===== src/rtl/synchronization_filter.sv =====
// Multi-channel synchronizer with per-channel debounce filter and registered edge pulses.
// Build option: define SYNC_FILTER_EDGE_EN to build the rise_o/fall_o pulse flops.

package sys_structs;
    typedef struct packed {
        logic clk;
        logic clk_en;
        logic sync_rst;
    } clk_domain;
endpackage

module synchronization_filter #(
    parameter int unsigned            CHAIN_DEPTH   = 3,
    parameter int unsigned            CHAIN_WIDTH   = 4,
    parameter int unsigned            FILTER_CYCLES = 4,
    parameter logic [CHAIN_WIDTH-1:0] RESET_VALUE   = '0
) (
    input  sys_structs::clk_domain   clk_dom_i,
    input  logic                     async_rst_n,
    input  logic [CHAIN_WIDTH-1:0]   data_i,
    output logic [CHAIN_WIDTH-1:0]   sync_o,
    output logic [CHAIN_WIDTH-1:0]   filt_o,
    output logic [CHAIN_WIDTH-1:0]   rise_o,
    output logic [CHAIN_WIDTH-1:0]   fall_o
);

    localparam int unsigned      CNT_W   = (FILTER_CYCLES > 1) ? $clog2(FILTER_CYCLES) : 1;
    localparam logic [CNT_W-1:0] CNT_MAX = CNT_W'(FILTER_CYCLES - 1);

    logic clk;
    logic clk_en;
    logic unused_sync_rst;

    assign clk             = clk_dom_i.clk;
    assign clk_en          = clk_dom_i.clk_en;
    assign unused_sync_rst = clk_dom_i.sync_rst;

    logic [CHAIN_DEPTH-1:0][CHAIN_WIDTH-1:0] chain;
    logic [CHAIN_WIDTH-1:0][CNT_W-1:0]       cnt;
    logic [CHAIN_WIDTH-1:0][CNT_W-1:0]       cnt_nxt;
    logic [CHAIN_WIDTH-1:0]                  filt_nxt;

    // Synchronizer shift runs on every edge; clk_en only gates the filter.
    always_ff @(posedge clk or negedge async_rst_n) begin
        if (!async_rst_n) begin
            chain <= {CHAIN_DEPTH{RESET_VALUE}};
        end else begin
            chain <= {chain[CHAIN_DEPTH-2:0], data_i};
        end
    end

    assign sync_o = chain[CHAIN_DEPTH-1];

    // A channel must disagree with filt_o for FILTER_CYCLES enabled edges in a row to flip.
    always_comb begin
        cnt_nxt  = cnt;
        filt_nxt = filt_o;
        if (clk_en) begin
            for (int unsigned i = 0; i < CHAIN_WIDTH; i++) begin
                if (sync_o[i] != filt_o[i]) begin
                    if (cnt[i] == CNT_MAX) begin
                        filt_nxt[i] = ~filt_o[i];
                        cnt_nxt[i]  = '0;
                    end else begin
                        cnt_nxt[i]  = cnt[i] + CNT_W'(1);
                    end
                end else begin
                    cnt_nxt[i] = '0;
                end
            end
        end
    end

    always_ff @(posedge clk or negedge async_rst_n) begin
        if (!async_rst_n) begin
            cnt    <= '0;
            filt_o <= RESET_VALUE;
        end else begin
            cnt    <= cnt_nxt;
            filt_o <= filt_nxt;
        end
    end

`ifdef SYNC_FILTER_EDGE_EN
    // Pulses line up with the edge on which filt_o takes its new value.
    always_ff @(posedge clk or negedge async_rst_n) begin
        if (!async_rst_n) begin
            rise_o <= '0;
            fall_o <= '0;
        end else begin
            rise_o <= filt_nxt & ~filt_o;
            fall_o <= ~filt_nxt & filt_o;
        end
    end
`else
    assign rise_o = '0;
    assign fall_o = '0;
`endif

endmodule

===== config.mk =====
export PLATFORM = asap7
export DESIGN_NAME = synchronization_filter
export DESIGN_NICKNAME = d
export VERILOG_FILES = /design/src/rtl/synchronization_filter.sv
export SDC_FILE = /design/constraint.sdc
export NUM_CORES = 1
export LEC_CHECK = 0
export ABC_AREA = 1
export CELL_PAD_IN_SITES_DETAIL_PLACEMENT = 0
export CELL_PAD_IN_SITES_GLOBAL_PLACEMENT = 1
export CORE_UTILIZATION = 54
export CORNER = TC
export CTS_CLUSTER_DIAMETER = 8
export DETAILED_ROUTE_END_ITERATION = 8
export DONT_BUFFER_PORTS = 1
export PLACE_DENSITY_LB_ADDON = 0.2
export SLEW_MARGIN = 20
export SYNTH_ARGS = -nofsm -noshare
export SYNTH_HDL_FRONTEND = slang
export SYNTH_SLANG_ARGS = --single-unit

===== constraint.sdc =====
# times in ps, capacitances in fF
create_clock -name clk_dom_i -period 270 [get_ports clk_dom_i]
set_input_delay 40.5 -clock clk_dom_i [delete_from_list [all_inputs] [get_ports clk_dom_i]]
set_output_delay 40.5 -clock clk_dom_i [all_outputs]
set_load 2 [all_outputs]

==> PnR_summary.wiki <==
{| class="wikitable"
! Metric !! Value
|-
| Clock transition at the registers of the reported paths || 38 ps
|-
| Total of max-cap violations || 0
|-
| Fill cells || 139
|-
| Top-level I/O count || 24
|-
| Detailed-route vias per instance || 4.97
|-
| Kind of end point of the critical path || flop
|-
| Clock Skews || 4.15 ps
|-
| Cell Pwr Density || approximately 30,000 nW/µm²
|-
| Horizontal die dimension || between 7 and 8 µm
|-
| Fin Setup TNS || 0 ps
|-
| Sequential power share || 23.0%
|-
| Placer's final routability congestion estimate || 0.475
|-
| Switching power share of the total || 42.7%
|-
| Pin count of the biggest net entering global routing || 25
|-
| Synthesized flop and latch total || 24
|-
| M3 routed wirelength || 125 µm
|-
| Combinational cell fraction of total power || 7.7%
|-
| Placement row count || 20
|-
| Count of instances resized after the clock tree is built || 0
|-
| TritonCTS clock tree || built
|-
| Result of the run || finished clean
|-
| Via total after detailed routing || 1,118
|-
| Placed standard-cell area || 18.9 µm²
|-
| DRC violation total after the first TritonRoute iteration || 24
|-
| Uppermost layer routed || M5
|-
| Relative area change from synthesis to final layout || 36.5%
|-
| Leak pwr || 15.4 nW
|-
| Routed length on M2 || around 60 µm
|-
| Die boundary height || 7.71 µm
|-
| Signal arrival time at the worst endpoint || 279 ps
|-
| Unrepaired setup endpoints after global routing || no
|-
| Die Outline Area || 59.4 µm²
|-
| Instance count of the mapped netlist || 104
|-
| Via count of the first global-routing pass || between 1,500 and 2,000
|-
| Worst R2R Setup Slack || 68 ps
|-
| Layout net count || 190
|-
| Initial core utilization || between 50% and 60%
|-
| First-pass GRT wire length || roughly 480 µm
|-
| Relative slew slack || ~70%
|-
| Worst setup SP type || clock port
|-
| Proportion of power drawn by the clock network || 69.3%
|-
| Fin area || 24.0 µm²
|-
| Input/output buffers || 0
|-
| Post-synthesis cell type with the largest combined area || DFFASRHQNx1_ASAP7_75t_R
|-
| Critical register-to-register path startpoint || cnt[6]
|-
| Worst path required time || 301 ps
|-
| Length of the first detailed-routing pass in iterations || 3
|-
| Number of warnings printed during yosys synthesis || 1
|-
| Category of the most critical setup path || clk2reg
|-
| DRC violations left || 0
|-
| Avg WL per Cell || 1.21 µm
|-
| Mean instance size in the synthesized netlist || 0.169 µm²
|-
| Worst IR drop on VDD || 0.0209 V
|-
| M4 routed wirelength || between 40 and 50 µm
|-
| Number of failing setup endpoints in the final timing report || 0
|-
| Global-route usage over all layers || between 7 and 8%
|-
| Cell depth of the worst flop-to-flop path || 6
|-
| Antenna cells || 0
|-
| Cell area after synthesis || 17.6 µm²
|-
| Peak fanout along the critical path || 3
|-
| Library cells used by synthesis || 15
|-
| Fraction of layout instances using a drive strength above 1 || 50.3%
|-
| Cell internal power dissipation || 408 µW
|-
| Detailed Place HPWL || between 150 and 200 µm
|-
| Delay of the slowest cell on the worst path || slightly above 30 ps
|-
| Share of the synthesized area in the top cell type || around half
|-
| Insertion delay of the later-clocked pin in the worst-skew pair || 48 ps
|-
| Ranking of synthesized cells by area || DFFASRHQNx1_ASAP7_75t_R (52%), NAND2x2_ASAP7_75t_R (12%), NOR2x2_ASAP7_75t_R (6.6%), XOR2x2_ASAP7_75t_R (5.5%), BUFx2_ASAP7_75t_R (5.0%)
|-
| Hold crit path type || in2async
|-
| Ordered cell list for the critical path || BUFx2, BUFx2, BUFx4, NAND2x2, BUFx2, BUFx2, NAND2x1, NAND2x2
|-
| Pin slew with the least headroom to its limit || between 100 and 150 ps
|-
| Overall power || just over 700 µW
|-
| Worst R2R End || filt_o[3]
|-
| Final wirelength || 272 µm
|-
| Final count of hold timing violations || 0
|-
| Grt ovf || 0
|-
| Crit path max-delay cell type || BUFx4_ASAP7_75t_R
|-
| Most frequent cell on the critical path || BUFx2_ASAP7_75t_R
|-
| Slew Limit Fails || 0
|-
| Placeable core region || 30.6 µm²
|-
| Switching pwr || a little over 300 µW
|-
| Share of the yosys chip area belonging to registers || between 50% and 60%
|-
| Count of antenna-violating nets left after detailed routing || 0
|}
==> stage by stage <==
| step | worst slack, ps | cells | hold WS [ps] | utilization, % |
|---|---|---|---|---|
| 4_1_cts | 22.9 | 220 | 1.40 | 77.3 |
| 2_1_floorplan | 53.4 | 134 | 19.3 | - |
| 5_1_grt | 19.2 | 225 | 14.9 | 78.5 |
| 3_5_place_dp | 56.9 | 161 | 13.9 | 61.9 |
| 6_report | 21.6 | 225 | 15.9 | 78.5 |
| 3_3_place_gp | 56.9 | 161 | 13.9 | 61.9 |
==> area by class of cell <==
class                      instances  area, µm²  share of cell area (%)
timing repair buffer              14       1.02                    4.25
tie                               32       1.40                    5.83
inverter                          16      0.700                    2.91
tap                               40       1.17                    4.85
sequential                        24       9.10                    37.9
clock buffer                      43       3.56                    14.8
clock inverter                     8      0.583                    2.43
multi-input combinational         48       6.50                    27.1
==> Yosys cell counts <==
cell,number
DFFASRHQNx1_ASAP7_75t_R,24
TIELOx1_ASAP7_75t_R,1
NAND2x1_ASAP7_75t_R,2
BUFx12f_ASAP7_75t_R,1
TIEHIx1_ASAP7_75t_R,1
NOR2x2_ASAP7_75t_R,8
XOR2x1_ASAP7_75t_R,2
BUFx2_ASAP7_75t_R,12
XOR2x2_ASAP7_75t_R,6
NAND2x2_ASAP7_75t_R,14
INVx1_ASAP7_75t_R,16
NAND3x1_ASAP7_75t_R,4
INVx3_ASAP7_75t_R,1
OAI21x1_ASAP7_75t_R,4
NOR2x1_ASAP7_75t_R,8
==> timing repair <==
item                                    CTS  global route
hold endpoints to repair                 28            17
setup buffers                             0             0
endpoints found under the setup margin    0             0
hold buffers                              9             5
==> sequential cells by signal (all words and copies together), names as in the netlist <==
signal	cells
chain	8
cnt	8
filt_o	4
sync_o	4
==> layout by cell type (no fill, tap or decap) <==
master,n
BUFx8_ASAP7_75t_R,3
NAND2x1_ASAP7_75t_R,2
XOR2x2_ASAP7_75t_R,6
INVx1_ASAP7_75t_R,16
TIEHIx1_ASAP7_75t_R,24
DFFASRHQNx1_ASAP7_75t_R,24
XOR2x1_ASAP7_75t_R,2
BUFx2_ASAP7_75t_R,50
NOR2x1_ASAP7_75t_R,8
BUFx4_ASAP7_75t_R,4
NOR2x2_ASAP7_75t_R,8
NAND3x1_ASAP7_75t_R,4
TIELOx1_ASAP7_75t_R,8
NAND2x2_ASAP7_75t_R,14
INVx3_ASAP7_75t_R,8
OAI21x1_ASAP7_75t_R,4
==> worst max-delay path by stage <==
| stage | startpoint | end |
|---|---|---|
| after detailed placement | clk_dom_i[1] | cnt[2] |
| final | clk_dom_i[1] | filt_o[3] |
| after floorplan | clk_dom_i[1] | filt_o[1] |
| after CTS | clk_dom_i[1] | filt_o[3] |
| after global placement | clk_dom_i[1] | cnt[2] |
| after global routing | clk_dom_i[1] | filt_o[3] |
==> kinds of logic after synthesis <==
family / Yosys count / share of synthesized area [%]
other: 2 / 0.497
buffers and inverters: 30 / 10.9
xor gates and xnor gates: 8 / 7.46
AOI/OAI and AO/OA: 4 / 2.65
and+or+nand+nor: 36 / 26.8
DFF: 24 / 51.7
==> per-layer routing <==
layer,track usage (%),vias to the layer above
M7,0,-
M6,0,0
M5,16.7,0
M4,10.4,66
M3,7.77,123
M2,5.36,520
M1,-,409
==> power by group through the flow <==
| stage | Sequential [mW] | Clock (mW) | Combinational [mW] |
|---|---|---|---|
| 2_1_floorplan | 0.165 | 0.259 | 0.0496 |
| 3_3_place_gp | 0.167 | 0.210 | 0.0491 |
| 3_5_place_dp | 0.168 | 0.210 | 0.0494 |
| 4_1_cts | 0.164 | 0.496 | 0.0539 |
| 5_1_grt | 0.166 | 0.521 | 0.0568 |
| 6_report | 0.164 | 0.494 | 0.0546 |
==> worst max-delay path: cells and delay by family <==
| family | cells | cell delay (ps) |
|---|---|---|
| buffers and inverters | 5 | 106 |
| and+or+nand+nor | 3 | 37 |
(Power assumes the default switching activity.)
